===== src/rtl/mem_arb_pkg.sv =====
// -----------------------------------------------------------------------------
// mem_arb_pkg
// Shared types and constants for the unified memory port arbiter.
//   arb_state_t : transaction sequencer states (IDLE, ISSUE, WAIT)
//   SEL_IF/SEL_DM : encodings of the address/wdata mux select (mem_sel)
//   LAT_W       : width of the latency and starvation counters (values 0..15)
// -----------------------------------------------------------------------------
package mem_arb_pkg;

    typedef enum logic [1:0] {
        IDLE  = 2'd0,
        ISSUE = 2'd1,
        WAIT  = 2'd2
    } arb_state_t;

    localparam logic SEL_IF = 1'b0;
    localparam logic SEL_DM = 1'b1;

    localparam int LAT_W = 4;

endpackage


===== src/rtl/mem_lat_timer.sv =====
// -----------------------------------------------------------------------------
// mem_lat_timer
// Loadable down-counter that times the memory latency of one transaction.
// The count stops at zero; done is high whenever the count is zero.
// Ports:
//   clk      : clock, rising edge
//   reset    : asynchronous, active-high reset (count -> 0)
//   load     : load load_val this cycle (has priority over counting)
//   load_val : value to load
//   done     : count has reached zero
// -----------------------------------------------------------------------------
module mem_lat_timer
    import mem_arb_pkg::*;
(
    input  logic             clk,
    input  logic             reset,
    input  logic             load,
    input  logic [LAT_W-1:0] load_val,
    output logic             done
);

    logic [LAT_W-1:0] lat_cnt;

    // NOTE: sequential state uses non-blocking (<=) so every flop samples
    // pre-edge values regardless of block evaluation order.
    always_ff @(posedge clk or posedge reset) begin
        if (reset) begin
            lat_cnt <= '0;
        end else if (load) begin
            lat_cnt <= load_val;
        end else if (lat_cnt != '0) begin
            lat_cnt <= lat_cnt - LAT_W'(1);
        end
    end

    assign done = (lat_cnt == '0);

endmodule


===== src/rtl/mux2.sv =====
// -----------------------------------------------------------------------------
// mux2
// Team 2:1 mux primitive used in front of the memory address/wdata inputs.
// Ports:
//   sel : 0 selects a, 1 selects b
//   a   : input word for sel = 0
//   b   : input word for sel = 1
//   y   : selected word
// -----------------------------------------------------------------------------
module mux2 #(
    parameter int W = 32
) (
    input  logic         sel,
    input  logic [W-1:0] a,
    input  logic [W-1:0] b,
    output logic [W-1:0] y
);

    assign y = sel ? b : a;

endmodule


===== src/rtl/mem_port_arbiter.sv =====
// -----------------------------------------------------------------------------
// mem_port_arbiter
// Shares the single unified memory port between instruction fetch (IF) and
// data access (DM). Each transaction is granted, issued for one cycle
// (mem_en), waits MEM_LAT cycles and completes with a one-cycle valid pulse
// whose rdata is a combinational pass-through of mem_rdata. DM has priority
// unless IF has waited through STARVE_MAX consecutive DM grants.
//
// Optional build macro: ARB_STATS_EN adds saturating 16-bit counters
// if_gnt_cnt, dm_gnt_cnt and stall_cnt (cycles with a request pending but not
// granted). Without it the ports are absent and arbitration is identical.
//
// Ports:
//   clk, reset               : clock (rising edge), async active-high reset
//   if_req/if_addr           : fetch request, address sampled on grant
//   if_gnt/if_valid/if_rdata : fetch accept, completion, fetched word
//   dm_req/dm_we/dm_addr/dm_wdata : data request (store when dm_we), sampled on grant
//   dm_gnt/dm_valid/dm_rdata : data accept, completion, load data (0 for stores)
//   mem_sel                  : mux select (SEL_IF/SEL_DM), held per transaction
//   mem_en/mem_we            : one-cycle issue strobe, write enable qualified by mem_en
//   mem_addr/mem_wdata       : latched address and store data
//   mem_rdata                : memory read data
// -----------------------------------------------------------------------------
module mem_port_arbiter
    import mem_arb_pkg::*;
#(
    parameter int ADDR_W     = 32,
    parameter int DATA_W     = 32,
    parameter int MEM_LAT    = 2,
    parameter int STARVE_MAX = 4
) (
    input  logic              clk,
    input  logic              reset,
    input  logic              if_req,
    input  logic [ADDR_W-1:0] if_addr,
    output logic              if_gnt,
    output logic              if_valid,
    output logic [DATA_W-1:0] if_rdata,
    input  logic              dm_req,
    input  logic              dm_we,
    input  logic [ADDR_W-1:0] dm_addr,
    input  logic [DATA_W-1:0] dm_wdata,
    output logic              dm_gnt,
    output logic              dm_valid,
    output logic [DATA_W-1:0] dm_rdata,
    output logic              mem_sel,
    output logic              mem_en,
    output logic              mem_we,
    output logic [ADDR_W-1:0] mem_addr,
    output logic [DATA_W-1:0] mem_wdata,
    input  logic [DATA_W-1:0] mem_rdata
`ifdef ARB_STATS_EN
    ,
    output logic [15:0]       if_gnt_cnt,
    output logic [15:0]       dm_gnt_cnt,
    output logic [15:0]       stall_cnt
`endif
);

    // The WAIT countdown starts from MEM_LAT-1 so completion lands exactly
    // MEM_LAT cycles after the issue cycle (MEM_LAT=1 completes right after ISSUE).
    localparam logic [LAT_W-1:0] LAT_LOAD   = LAT_W'(MEM_LAT - 1);
    localparam logic [LAT_W-1:0] STARVE_LIM = LAT_W'(STARVE_MAX);

    arb_state_t        state;
    logic              cur_we;      // store flag of the in-flight transaction
    logic              lat_done;
    logic              complete;
    logic              can_grant;
    logic              if_force;
    logic [LAT_W-1:0]  starve_cnt;
    logic [ADDR_W-1:0] next_addr;
    logic [DATA_W-1:0] next_wdata;

    mem_lat_timer u_lat_timer (
        .clk      (clk),
        .reset    (reset),
        .load     (state == ISSUE),
        .load_val (LAT_LOAD),
        .done     (lat_done)
    );

    assign complete  = (state == WAIT) && lat_done;
    assign can_grant = !reset && ((state == IDLE) || complete);
    assign if_force  = if_req && (starve_cnt == STARVE_LIM);

    // NOTE: every signal assigned in always_comb gets a default first so no
    // path leaves it unassigned and no latch is inferred.
    always_comb begin
        dm_gnt = 1'b0;
        if_gnt = 1'b0;
        if (can_grant) begin
            if (dm_req && !if_force) begin
                dm_gnt = 1'b1;
            end else if (if_req) begin
                if_gnt = 1'b1;
            end
        end
    end

    // The muxes steer with the select that is about to be registered, so the
    // captured address/wdata always match the mem_sel of the new transaction.
    mux2 #(.W(ADDR_W)) u_addr_mux (
        .sel (dm_gnt),
        .a   (if_addr),
        .b   (dm_addr),
        .y   (next_addr)
    );

    mux2 #(.W(DATA_W)) u_wdata_mux (
        .sel (dm_gnt),
        .a   ('0),
        .b   (dm_wdata),
        .y   (next_wdata)
    );

    // Sequencer with registered memory-side outputs.
    always_ff @(posedge clk or posedge reset) begin
        if (reset) begin
            state     <= IDLE;
            mem_sel   <= SEL_IF;
            mem_en    <= 1'b0;
            mem_we    <= 1'b0;
            mem_addr  <= '0;
            mem_wdata <= '0;
            cur_we    <= 1'b0;
        end else begin
            mem_en <= 1'b0;
            mem_we <= 1'b0;

            case (state)
                IDLE:    if (if_gnt || dm_gnt) state <= ISSUE;
                ISSUE:   state <= WAIT;
                WAIT:    if (complete) state <= (if_gnt || dm_gnt) ? ISSUE : IDLE;
                default: state <= IDLE;
            endcase

            if (if_gnt || dm_gnt) begin
                mem_sel   <= dm_gnt ? SEL_DM : SEL_IF;
                mem_en    <= 1'b1;
                mem_we    <= dm_gnt && dm_we;
                cur_we    <= dm_gnt && dm_we;
                mem_addr  <= next_addr;
                mem_wdata <= next_wdata;
            end
        end
    end

    // Completion pulses; data is passed straight through from memory.
    assign if_valid = complete && (mem_sel == SEL_IF);
    assign dm_valid = complete && (mem_sel == SEL_DM);
    assign if_rdata = if_valid ? mem_rdata : '0;
    assign dm_rdata = (dm_valid && !cur_we) ? mem_rdata : '0;

    // Counts DM wins while IF is waiting; reaching the limit forces IF ahead.
    always_ff @(posedge clk or posedge reset) begin
        if (reset) begin
            starve_cnt <= '0;
        end else if (if_gnt || !if_req) begin
            starve_cnt <= '0;
        end else if (dm_gnt && (starve_cnt != STARVE_LIM)) begin
            starve_cnt <= starve_cnt + LAT_W'(1);
        end
    end

`ifdef ARB_STATS_EN
    logic stall;

    assign stall = (if_req && !if_gnt) || (dm_req && !dm_gnt);

    always_ff @(posedge clk or posedge reset) begin
        if (reset) begin
            if_gnt_cnt <= '0;
            dm_gnt_cnt <= '0;
            stall_cnt  <= '0;
        end else begin
            if (if_gnt && (if_gnt_cnt != 16'hFFFF)) if_gnt_cnt <= if_gnt_cnt + 16'd1;
            if (dm_gnt && (dm_gnt_cnt != 16'hFFFF)) dm_gnt_cnt <= dm_gnt_cnt + 16'd1;
            if (stall  && (stall_cnt  != 16'hFFFF)) stall_cnt  <= stall_cnt  + 16'd1;
        end
    end
`endif

endmodule


===== config.mk =====
export PLATFORM = asap7
export DESIGN_NAME = mem_port_arbiter
export DESIGN_NICKNAME = d
export VERILOG_FILES = /design/src/rtl/mem_arb_pkg.sv /design/src/rtl/mem_lat_timer.sv /design/src/rtl/mux2.sv /design/src/rtl/mem_port_arbiter.sv
export SDC_FILE = /design/constraint.sdc
export NUM_CORES = 1
export LEC_CHECK = 0
export BUFFER_PORTS_ARGS = -buffer_cell BUFx2_ASAP7_75t_R
export CORE_MARGIN = 1.2
export CORE_UTILIZATION = 30
export CORNER = WC
export CTS_CLUSTER_DIAMETER = 15
export DETAILED_ROUTE_END_ITERATION = 8
export SLEW_MARGIN = 20
export SYNTH_ARGS = -nofsm -noshare
export SYNTH_HDL_FRONTEND = slang
export SYNTH_SLANG_ARGS = --single-unit

===== constraint.sdc =====
# times in ps, capacitances in fF
create_clock -name clk -period 1116 [get_ports clk]
set_input_delay 0 -clock clk [delete_from_list [all_inputs] [get_ports clk]]
set_output_delay 0 -clock clk [all_outputs]
set_load 1 [all_outputs]

==> results of run 1 <==
## report_power, final
group | switching [W] | internal (W)
Clock | 0.0000264 | 0.0000173
Sequential | 0.0000172 | 0.000103
Combinational | 0.0000804 | 0.0000983
Total | 0.000124 | 0.000219
## sequential cells by signal, summed over array words and instances, names as in the netlist
signal	count
mem_sel	1
mem_wdata	32
state	2
starve_cnt	4
u_lat_timer.lat_cnt	4
mem_we	1
mem_en	1
mem_addr	32
cur_we	1
## layer usage
layer  wire length, µm  track usage  share of wire  up-vias
M1                   -            -              -     2738
M7                   0            0              0        -
M2                 746       0.1686           0.34     3672
M6                   0            0              0        2
M5                 124      0.02864          0.056        2
M4                 306      0.04106           0.14      149
M3                1017       0.1544           0.46      574
## cell families after synthesis
group	Yosys count	share of synthesized area
buffers and inverters	217	0.1896
AOI/OAI and AO/OA	141	0.2470
and+or+nand+nor	95	0.1283
DFF	78	0.4321
xor gates and xnor gates	1	0.002344
other	1	0.0006392
## Yosys cell counts
library cell,count,area share
INVx1,140,0.089
DFFASRHQNx1,78,0.43
BUFx2,54,0.058
AND3x1,38,0.049
AND2x2,35,0.045
AO21x1,34,0.043
AO32x1,33,0.056
OA211x2,33,0.056
AOI22x1,30,0.064
BUFx3,15,0.019
BUFx12f,4,0.015
NAND2x1,4,0.0051
NAND3x1,4,0.0094
NOR2x1,4,0.0051
OA31x2,4,0.013
AND4x1,3,0.0045
AOI21x1,3,0.0051
BUFx6f,3,0.0064
OR3x1,2,0.0026
AND3x2,1,0.0015
AND4x2,1,0.0017
AND5x1,1,0.0017
AO31x2,1,0.0034
AOI211x1,1,0.0026
BUFx4f,1,0.0017
NAND2x2,1,0.0021
OA21x2,1,0.0015
OAI21x1,1,0.0017
OR2x2,1,0.0013
TIEHIx1,1,0.00064
XNOR2x2,1,0.0023
## worst max-delay path: stages (launching register included)
cell and delay [ps]:
DFFASRHQNx1 125, NAND3x1 46, OA31x2 123, BUFx2 130, AND2x2 75, BUFx2 39
## area by class of cell
class	count	area (µm²)	share of cell area
Timing Repair Buffer	539	39.72	0.3622
Tie cell	78	3.412	0.03111
Tap cell	110	3.208	0.02925
Clock buffer	10	1.123	0.01024
Clock inverter	6	0.6415	0.005850
Multi-Input combinational cell	237	25.84	0.2356
Sequential cell	78	29.57	0.2696
Inverter	140	6.153	0.05611
## placed cells by master (no fill, tap or decap), types with 30 or more instances in the layout
| master | synthesis | routed |
|---|---|---|
| INVx1 | 140 | 139 |
| AO21x1 | 34 | 34 |
| AO32x1 | 33 | 33 |
| AND3x1 | 38 | 38 |
| AOI22x1 | 30 | 30 |
| DFFASRHQNx1 | 78 | 78 |
| TIEHIx1 | 1 | 78 |
| OA211x2 | 33 | 33 |
| AND2x2 | 35 | 35 |
| BUFx2 | 54 | 534 |
## repair_timing
action | in CTS | in global routing
endpoints found under the hold margin | 102 | 37
resized for setup | 0 | 0
hold buffers | 190 | 73
## stage by stage
stage          instances  cell area, µm²
2_1_floorplan        610           71.79
4_1_cts             1125           104.3
3_5_place_dp         919           88.72
6_report            1198           109.7
5_1_grt             1198           109.7
3_3_place_gp         917           88.19
## final timing paths
kind	to	start	cells past startpoint
max	dm_gnt	starve_cnt[1]	5
min	cur_we	dm_we	5
max reg2reg	mem_addr[2]	u_lat_timer.lat_cnt[3]	6
min reg2reg	u_lat_timer.lat_cnt[3]	u_lat_timer.lat_cnt[3]	1
max in group asynchronous	mem_addr[4]	reset	5
min in group asynchronous	mem_wdata[14]	reset	5
==> key figures, run 1 <==
Global routing
  • Largest net degree at the start of global routing: 48
  • Gr usage total: 0.07981
  • First-pass GRT wire length: about 3200 µm
  • Grt total ovfl: 0
  • Vias in the first global route: approximately 6,500

STA
  • Fmax: about 1.5 GHz
  • Final setup margin: between 400 and 500 ps
  • Slew headroom: 0.2848
  • Clock skew: 8.239 ps
  • RSZ-0062 raised after global routing: no
  • Final Cycle Share: 0.5817
  • Final hold violations: 0
  • Post-route minimum period: approximately 650 ps
  • Final setup TNS: 0 ps
  • Hold slack: about 4.3 ps
  • Slew Limit Fails: 0
  • Setup Viol. Count Final: 0
  • Worst slew pin tran: between 200 and 250 ps

Floorplan
  • Die area: roughly 300 µm²
  • Die H: 17.50 µm
  • # rows: 55
  • Initial core utilization: 0.3069
  • Core Box Area: around 220 µm²
  • Die width: 17.50 µm
  • Io pins: about 270

Synth
  • Synth unique cells: 31
  • Synthesized flop and latch total: between 70 and 80
  • Post-synthesis sequential area ratio: 0.4321
  • Yosys warning count: 1
  • Mapped cell area: around 68 µm²
  • Mapped Cells: 533
  • Syn avg cell area: approximately 0.13 µm²

Clock tree
  • H-tree Lvls: 3
  • Clock root buffer: BUFx4
  • Clock Pin Slew Worst Setup and Hold Paths: 43 ps
  • CTS tree: done
  • Worst-Skew Late Latency: approximately 96 ps
  • Total CTS buffers: 9
  • Post-CTS setup buffer count: 0
  • # clock sinks: just under 80
  • CTS Buffer Depth: 2

Placed design
  • DP Worst Slack: 483.8 ps
  • Routability cong.: between 0.5 and 0.6
  • IO buf count: approximately 270
  • Post-DP HPWL: 1439 µm

Final layout
  • Fill cells: about 1,200
  • Final Util: 0.4919
  • Area delta synth->final: 60.26%
  • Number of diodes: 0
  • Nets: about 1,200
  • Fraction of layout cells with a size suffix above 1: 0.5836

Route
  • DRC: 0
  • Drt wl/cell: ~1.8 µm
  • Routed Wire Length: between 2000 and 2500 µm
  • Routed Antenna Nets: 0
  • Vias: 7,137
  • Vias per inst: approximately 6
  • Drt pass-1 iters: 4
  • Initial DRC count: 141

Setup path
  • Crit path max fanout: 36
  • Worst setup EP type: output pin
  • Req. time, crit path: 1116 ps
  • Critical path type: register to output pin
  • Setup slack, reg-to-reg: about 470 ps
  • WP data arrival: 649 ps
  • Setup crit start kind: register

Power and ir drop
  • Power Density: 3138 nW/µm²
  • Worst vdd rail ir drop: between 0.8 and 0.9 mV
  • Total power: between 0.0003 and 0.0004 W
  • P_leak: about 1200 nW

Outcome
  • Status: completed

Run
  • Max-cap violations: 0

Worst hold path
  • Min-delay worst type: input port to register
Power figures use the tool's default switching activity.
==> inputs of run 2 (changes only) <==
==> constraint.sdc (replaced) <==
# times in ps, capacitances in fF
create_clock -name clk -period 640 [get_ports clk]
set_input_delay 0 -clock clk [delete_from_list [all_inputs] [get_ports clk]]
set_output_delay 0 -clock clk [all_outputs]
set_load 1 [all_outputs]
==> run 2 against run 1 <==
Compared with the run above:
- final area shrank 0.49%
- largest power group unchanged
- clock-buffer cell count grew 3
- global-route usage shrank 0.12 points
- total power grew 73%
- flip-flop and latch count is the same
==> key figures, run 2 (same netlist as run 1, synthesis figures left out) <==
Outcome
  • Status: completed

Global routing
  • Vias in the first global route: 6,443
  • Largest net degree at the start of global routing: about 110
  • Gr usage total: 0.07862
  • Grt total ovfl: 0
  • First-pass GRT wire length: between 3000 and 4000 µm

Placed design
  • Dpl cells: approximately 900
  • Post-DP HPWL: roughly 1400 µm
  • IO buf count: about 270
  • Routability cong.: between 0.5 and 0.6

Setup path
  • Worst stage delay on the critical path: 115 ps
  • Crit path max fanout: roughly 110
  • Req. time, crit path: roughly 640 ps
  • Setup crit start kind: register
  • Critical Path Source: u_lat_timer.lat_cnt[2]
  • RR Startpoint: u_lat_timer.lat_cnt[2]
  • Critical-path cell with the highest stage delay: DFFASRHQNx1
  • Critical path type: register to output pin
  • Setup slack, reg-to-reg: between 100 and 150 ps
  • WP data arrival: 544 ps
  • Critical path, cell by cell: AND4x2 -> OA211x2 -> BUFx6f -> AND2x2 -> BUFx2
  • Worst setup EP type: output pin

Clock tree
  • CTS Buffer Depth: 2
  • # clock sinks: 78
  • Total CTS buffers: 9
  • Clock root buffer: BUFx4
  • Post-CTS setup buffer count: 0
  • CTS-repair resized insts: 0
  • Worst-Skew Late Latency: slightly above 90 ps
  • CTS tree: done
  • H-tree Lvls: 3
  • Clock Pin Slew Worst Setup and Hold Paths: 39 ps

Route
  • Vias per inst: between 5 and 6
  • Routed Wire Length: 2091 µm
  • Vias: around 7,000
  • M3 wire length: 946 µm
  • Wire length on M2: 739 µm
  • Drt pass-1 iters: 4
  • Routed Antenna Nets: 0
  • Initial DRC count: roughly 170
  • M4 routed WL: approximately 270 µm
  • DRC: 0
  • Drt wl/cell: about 1.8 µm

Floorplan
  • Io pins: 268
  • # rows: 55
  • Die area: 306.3 µm²
  • Die width: about 18 µm
  • Core Box Area: around 220 µm²
  • Die H: ~18 µm
  • Initial core utilization: 0.3069

STA
  • Slew headroom: 0.2921
  • Final hold violations: 0
  • Post-route minimum period: around 540 ps
  • Final Cycle Share: 0.8500
  • Fmax: between 1.5 and 2 GHz
  • Slew Limit Fails: 0
  • Setup Viol. Count Final: 0
  • RSZ-0062 raised after global routing: no
  • Worst slew pin tran: 226.5 ps
  • Clock skew: about 6.6 ps
  • Final setup TNS: 0 ps

Final layout
  • Non-Filler Instances: about 1,200
  • Nets: ~1,200
  • Number of diodes: 0
  • Fill cells: about 1,200
  • Commonest non-fill, non-tap cell in the layout: BUFx2
  • Most frequent cells in the layout: BUFx2, INVx1, DFFASRHQNx1, TIEHIx1, AND3x1
  • Fraction of layout cells with a size suffix above 1: 0.5809
  • Largest regs: mem_addr (32), mem_wdata (32)
  • Area delta synth->final: 59.47%

Power and ir drop
  • Worst vdd rail ir drop: ~1.3 mV
  • P_leak: approximately 1200 nW
  • Power Density: approximately 5500 nW/µm²

Run
  • Max-cap violations: 0

Worst hold path
  • Min-delay worst type: input port to register
  • Worst hold start: dm_we
## run 2: what timing repair did
action	in CTS	in global routing
hold buffers	187	71
hold endpoints to repair	149	115
setup endpoints to repair	0	0
## run 2: area by class of cell
| cell class | instances | area [µm²] | share of cell area |
|---|---|---|---|
| Multi-Input combinational cell | 237 | 25.84 | 0.2368 |
| Sequential cell | 78 | 29.57 | 0.2710 |
| Inverter | 140 | 6.153 | 0.05639 |
| Clock inverter | 3 | 0.3062 | 0.002806 |
| Tap cell | 110 | 3.208 | 0.02940 |
| Tie cell | 78 | 3.412 | 0.03127 |
| Timing Repair Buffer | 532 | 39.02 | 0.3576 |
| Clock buffer | 13 | 1.618 | 0.01483 |
## run 2: metrics by stage
stage	hold slack (ps)	utilization	total power, W	worst slack, ps	area, µm²
floorplan	4.587	-	0.0004060	159.0	71.81
global route	3.648	0.4895	0.0006232	75.40	109.1
global placement	33.00	0.3965	0.0004558	155.4	88.38
CTS	-52.48	0.4663	0.0005845	97.95	103.9
finish	6.842	0.4895	0.0005966	95.98	109.1
detailed placement	32.43	0.3965	0.0004567	154.5	88.38
## run 2: per-layer routing
metal | global-route usage | vias to the layer above | part of all wire
M1 | - | 2724 | -
M2 | 0.1711 | 3579 | 0.35
M3 | 0.1466 | 536 | 0.45
M4 | 0.03684 | 156 | 0.13
M5 | 0.03381 | 0 | 0.066
M6 | 0 | 0 | 0
M7 | 0 | - | 0
## run 2: critical path: cells and delay by family, from the launching register on
kind | cells | cell delay, ps
simple gates | 2 | 137
compound gates | 1 | 53
buf+inv | 2 | 134
flops | 1 | 115
## run 2: worst paths after layout
kind                                          endpoint  depth (start not counted)
worst max-delay path                            dm_gnt                          5
worst min-delay path                            cur_we                          5
worst max register to register            mem_addr[30]                          7
worst min register to register  u_lat_timer.lat_cnt[3]                          1
max in group asynchronous                 mem_addr[21]                          4
min in group asynchronous                mem_wdata[11]                          4
## run 2: report_power, final
part	switching [W]	internal, W	leakage [nW]
registers	0.0000278	0.000180	186
clock network	0.0000415	0.0000386	33.4
logic	0.000139	0.000168	987
==> inputs of run 3 (changes only) <==
--- a/config.mk
+++ b/config.mk
@@ -11,6 +11,7 @@
 export CORNER = WC
 export CTS_CLUSTER_DIAMETER = 15
 export DETAILED_ROUTE_END_ITERATION = 8
+export GPL_TIMING_DRIVEN = 0
 export SLEW_MARGIN = 20
 export SYNTH_ARGS = -nofsm -noshare
 export SYNTH_HDL_FRONTEND = slang
==> constraint.sdc (replaced) <==
# times in ps, capacitances in fF
create_clock -name clk -period 640 [get_ports clk]
set_input_delay 0 -clock clk [delete_from_list [all_inputs] [get_ports clk]]
set_output_delay 0 -clock clk [all_outputs]
set_load 2 [all_outputs]
==> run 3 against run 2 <==
Compared with the run above:
- clock skew fell by 0.31 ps
- register-to-register slack gained 40 ps
- non-clock buffer count is 34 higher
- critical endpoint is now if_gnt
- largest cell class unchanged
- combinational power increased by 15%
- setup slack improved by 17 ps
- critical path depth rose by 2
- sequential power about the same
- largest power group unchanged
- critical path type unchanged
- total power is 7.1% higher
==> key figures, run 3 (same netlist as run 1, synthesis figures left out) <==
Outcome
  • Status: completed

Setup path
  • Worst setup EP type: output pin
  • Setup crit start kind: register
  • Critical path, cell by cell: AND4x2 -> OA211x2 -> BUFx6f -> BUFx4f -> BUFx3 -> AND3x1 -> BUFx2
  • Delay-heaviest family, CP: buffers and inverters
  • Critical-path cell with the highest stage delay: DFFASRHQNx1
  • Crit path max fanout: 10
  • Req. time, crit path: 640 ps
  • WP data arrival: ~530 ps
  • Critical path type: register to output pin
  • Worst stage delay on the critical path: between 100 and 150 ps
  • Worst Path Buf+Inv: 4

Route
  • Vias: roughly 7,000
  • Drt pass-1 iters: 4
  • Vias per inst: approximately 5.7
  • M4 routed WL: 299 µm
  • Drt wl/cell: ~1.8 µm
  • Initial DRC count: between 150 and 200
  • DRC: 0
  • M3 wire length: 990 µm
  • Routed Wire Length: ~2200 µm
  • Routed Antenna Nets: 0
  • Wire length on M2: between 700 and 800 µm

STA
  • Slew headroom: 0.4903
  • Worst slew pin tran: 163.1 ps
  • Post-route minimum period: ~530 ps
  • Final hold violations: 0
  • Setup Viol. Count Final: 0
  • Fmax: between 1.5 and 2 GHz
  • Slew Limit Fails: 0
  • Final setup TNS: 0 ps
  • Clock skew: ~6.3 ps
  • Final Cycle Share: 0.8233
  • RSZ-0062 raised after global routing: no

Clock tree
  • Clock root buffer: BUFx4
  • CTS-repair resized insts: 0
  • # clock sinks: around 80
  • Worst-Skew Late Latency: 93 ps
  • Clock Pin Slew Worst Setup and Hold Paths: around 35 ps
  • Total CTS buffers: 9
  • CTS tree: done
  • H-tree Lvls: 3
  • CTS Buffer Depth: 2

Final layout
  • Fraction of layout cells with a size suffix above 1: 0.5937
  • Area delta synth->final: 65.12%
  • Nets: 1,243
  • Number of diodes: 0
  • Largest regs: mem_addr (32), mem_wdata (32)
  • Most frequent cells in the layout: BUFx2, INVx1, DFFASRHQNx1, TIEHIx1, AND3x1
  • Commonest non-fill, non-tap cell in the layout: BUFx2

Placed design
  • Post-DP HPWL: between 1500 and 2000 µm
  • Routability cong.: between 0.5 and 0.6
  • IO buf count: about 270

Floorplan
  • Initial core utilization: 0.3069
  • Core Box Area: roughly 220 µm²
  • Die width: 17.50 µm
  • Io pins: about 270
  • Die H: between 15 and 20 µm
  • # rows: 55
  • Die area: ~310 µm²

Global routing
  • Grt total ovfl: 0
  • Largest net degree at the start of global routing: 31
  • First-pass GRT wire length: roughly 3400 µm
  • Gr usage total: 0.08515
  • Vias in the first global route: slightly below 7,000

Power and ir drop
  • Power Density: around 5700 nW/µm²
  • Total power: 0.0006387 W
  • P_leak: between 1000 and 1500 nW
  • Worst vdd rail ir drop: ~1.4 mV

Worst hold path
  • Min-delay worst type: input port to register

Run
  • Max-cap violations: 0
## run 3: cell count changes in the layout (fill, tap and decap cells not counted), sizes merged
cell  delta
BUF     +35
INV      -1
## run 3: final cells by class
type,count,area (µm²)
plain buffers,77,6.853
inverters,140,6.182
multi-input cells,237,25.84
fillers,1229,109.9
tie cells,78,3.412
repair buffers,489,36.14
clock inverters,2,0.1604
flip-flops and latches,78,29.57
clock buffers,14,1.618
well taps,110,3.208
## run 3: final timing paths
path	startpoint	to	slack, ps	cells after the start
min reg2reg	u_lat_timer.lat_cnt[3]	u_lat_timer.lat_cnt[3]	90	1
max	u_lat_timer.lat_cnt[2]	if_gnt	113	7
max in group asynchronous	reset	mem_addr[28]	530	6
min in group asynchronous	reset	u_lat_timer.lat_cnt[1]	23	6
max reg2reg	u_lat_timer.lat_cnt[2]	mem_addr[7]	159	8
min	dm_we	cur_we	12	5
## run 3: stage by stage
step | setup slack (ps) | utilization | hold WS [ps] | area [µm²] | cells
finish | 113.1 | 0.5068 | 11.82 | 113.0 | 1225
global route | 89.99 | 0.5068 | 3.492 | 113.0 | 1225
CTS | 105.7 | 0.5009 | -12.52 | 111.7 | 1207
detailed placement | 190.0 | 0.4269 | 28.41 | 95.16 | 989
global placement | 28.29 | 0.4238 | 35.12 | 94.48 | 987
floorplan | 159.0 | - | 4.587 | 71.81 | 610
## run 3: power by group
part	total, W	internal, W	switching, W
clock	0.0000759	0.0000366	0.0000393
combinational	0.000354	0.000187	0.000165
sequential	0.000209	0.000180	0.0000284
## run 3: routing by layer
layer	global-route usage	vias to the layer above	share of wire
M5	0.03023	2	0.061
M1	-	2792	-
M4	0.04451	141	0.14
M7	0	-	0.00090
M2	0.1831	3588	0.35
M6	0	2	0
M3	0.1619	509	0.45
## run 3: tightest hold or removal path, stage by stage
cell and delay [ps]:
BUFx2 24, BUFx2 27, BUFx2 26, AND3x2 26, AO21x1 27
## run 3: what timing repair did
item | 4_1_cts | 5_1_grt
setup buffers | 0 | 0
hold buffers | 202 | 18
endpoints found under the hold margin | 147 | 18
endpoints found under the setup margin | 0 | 0
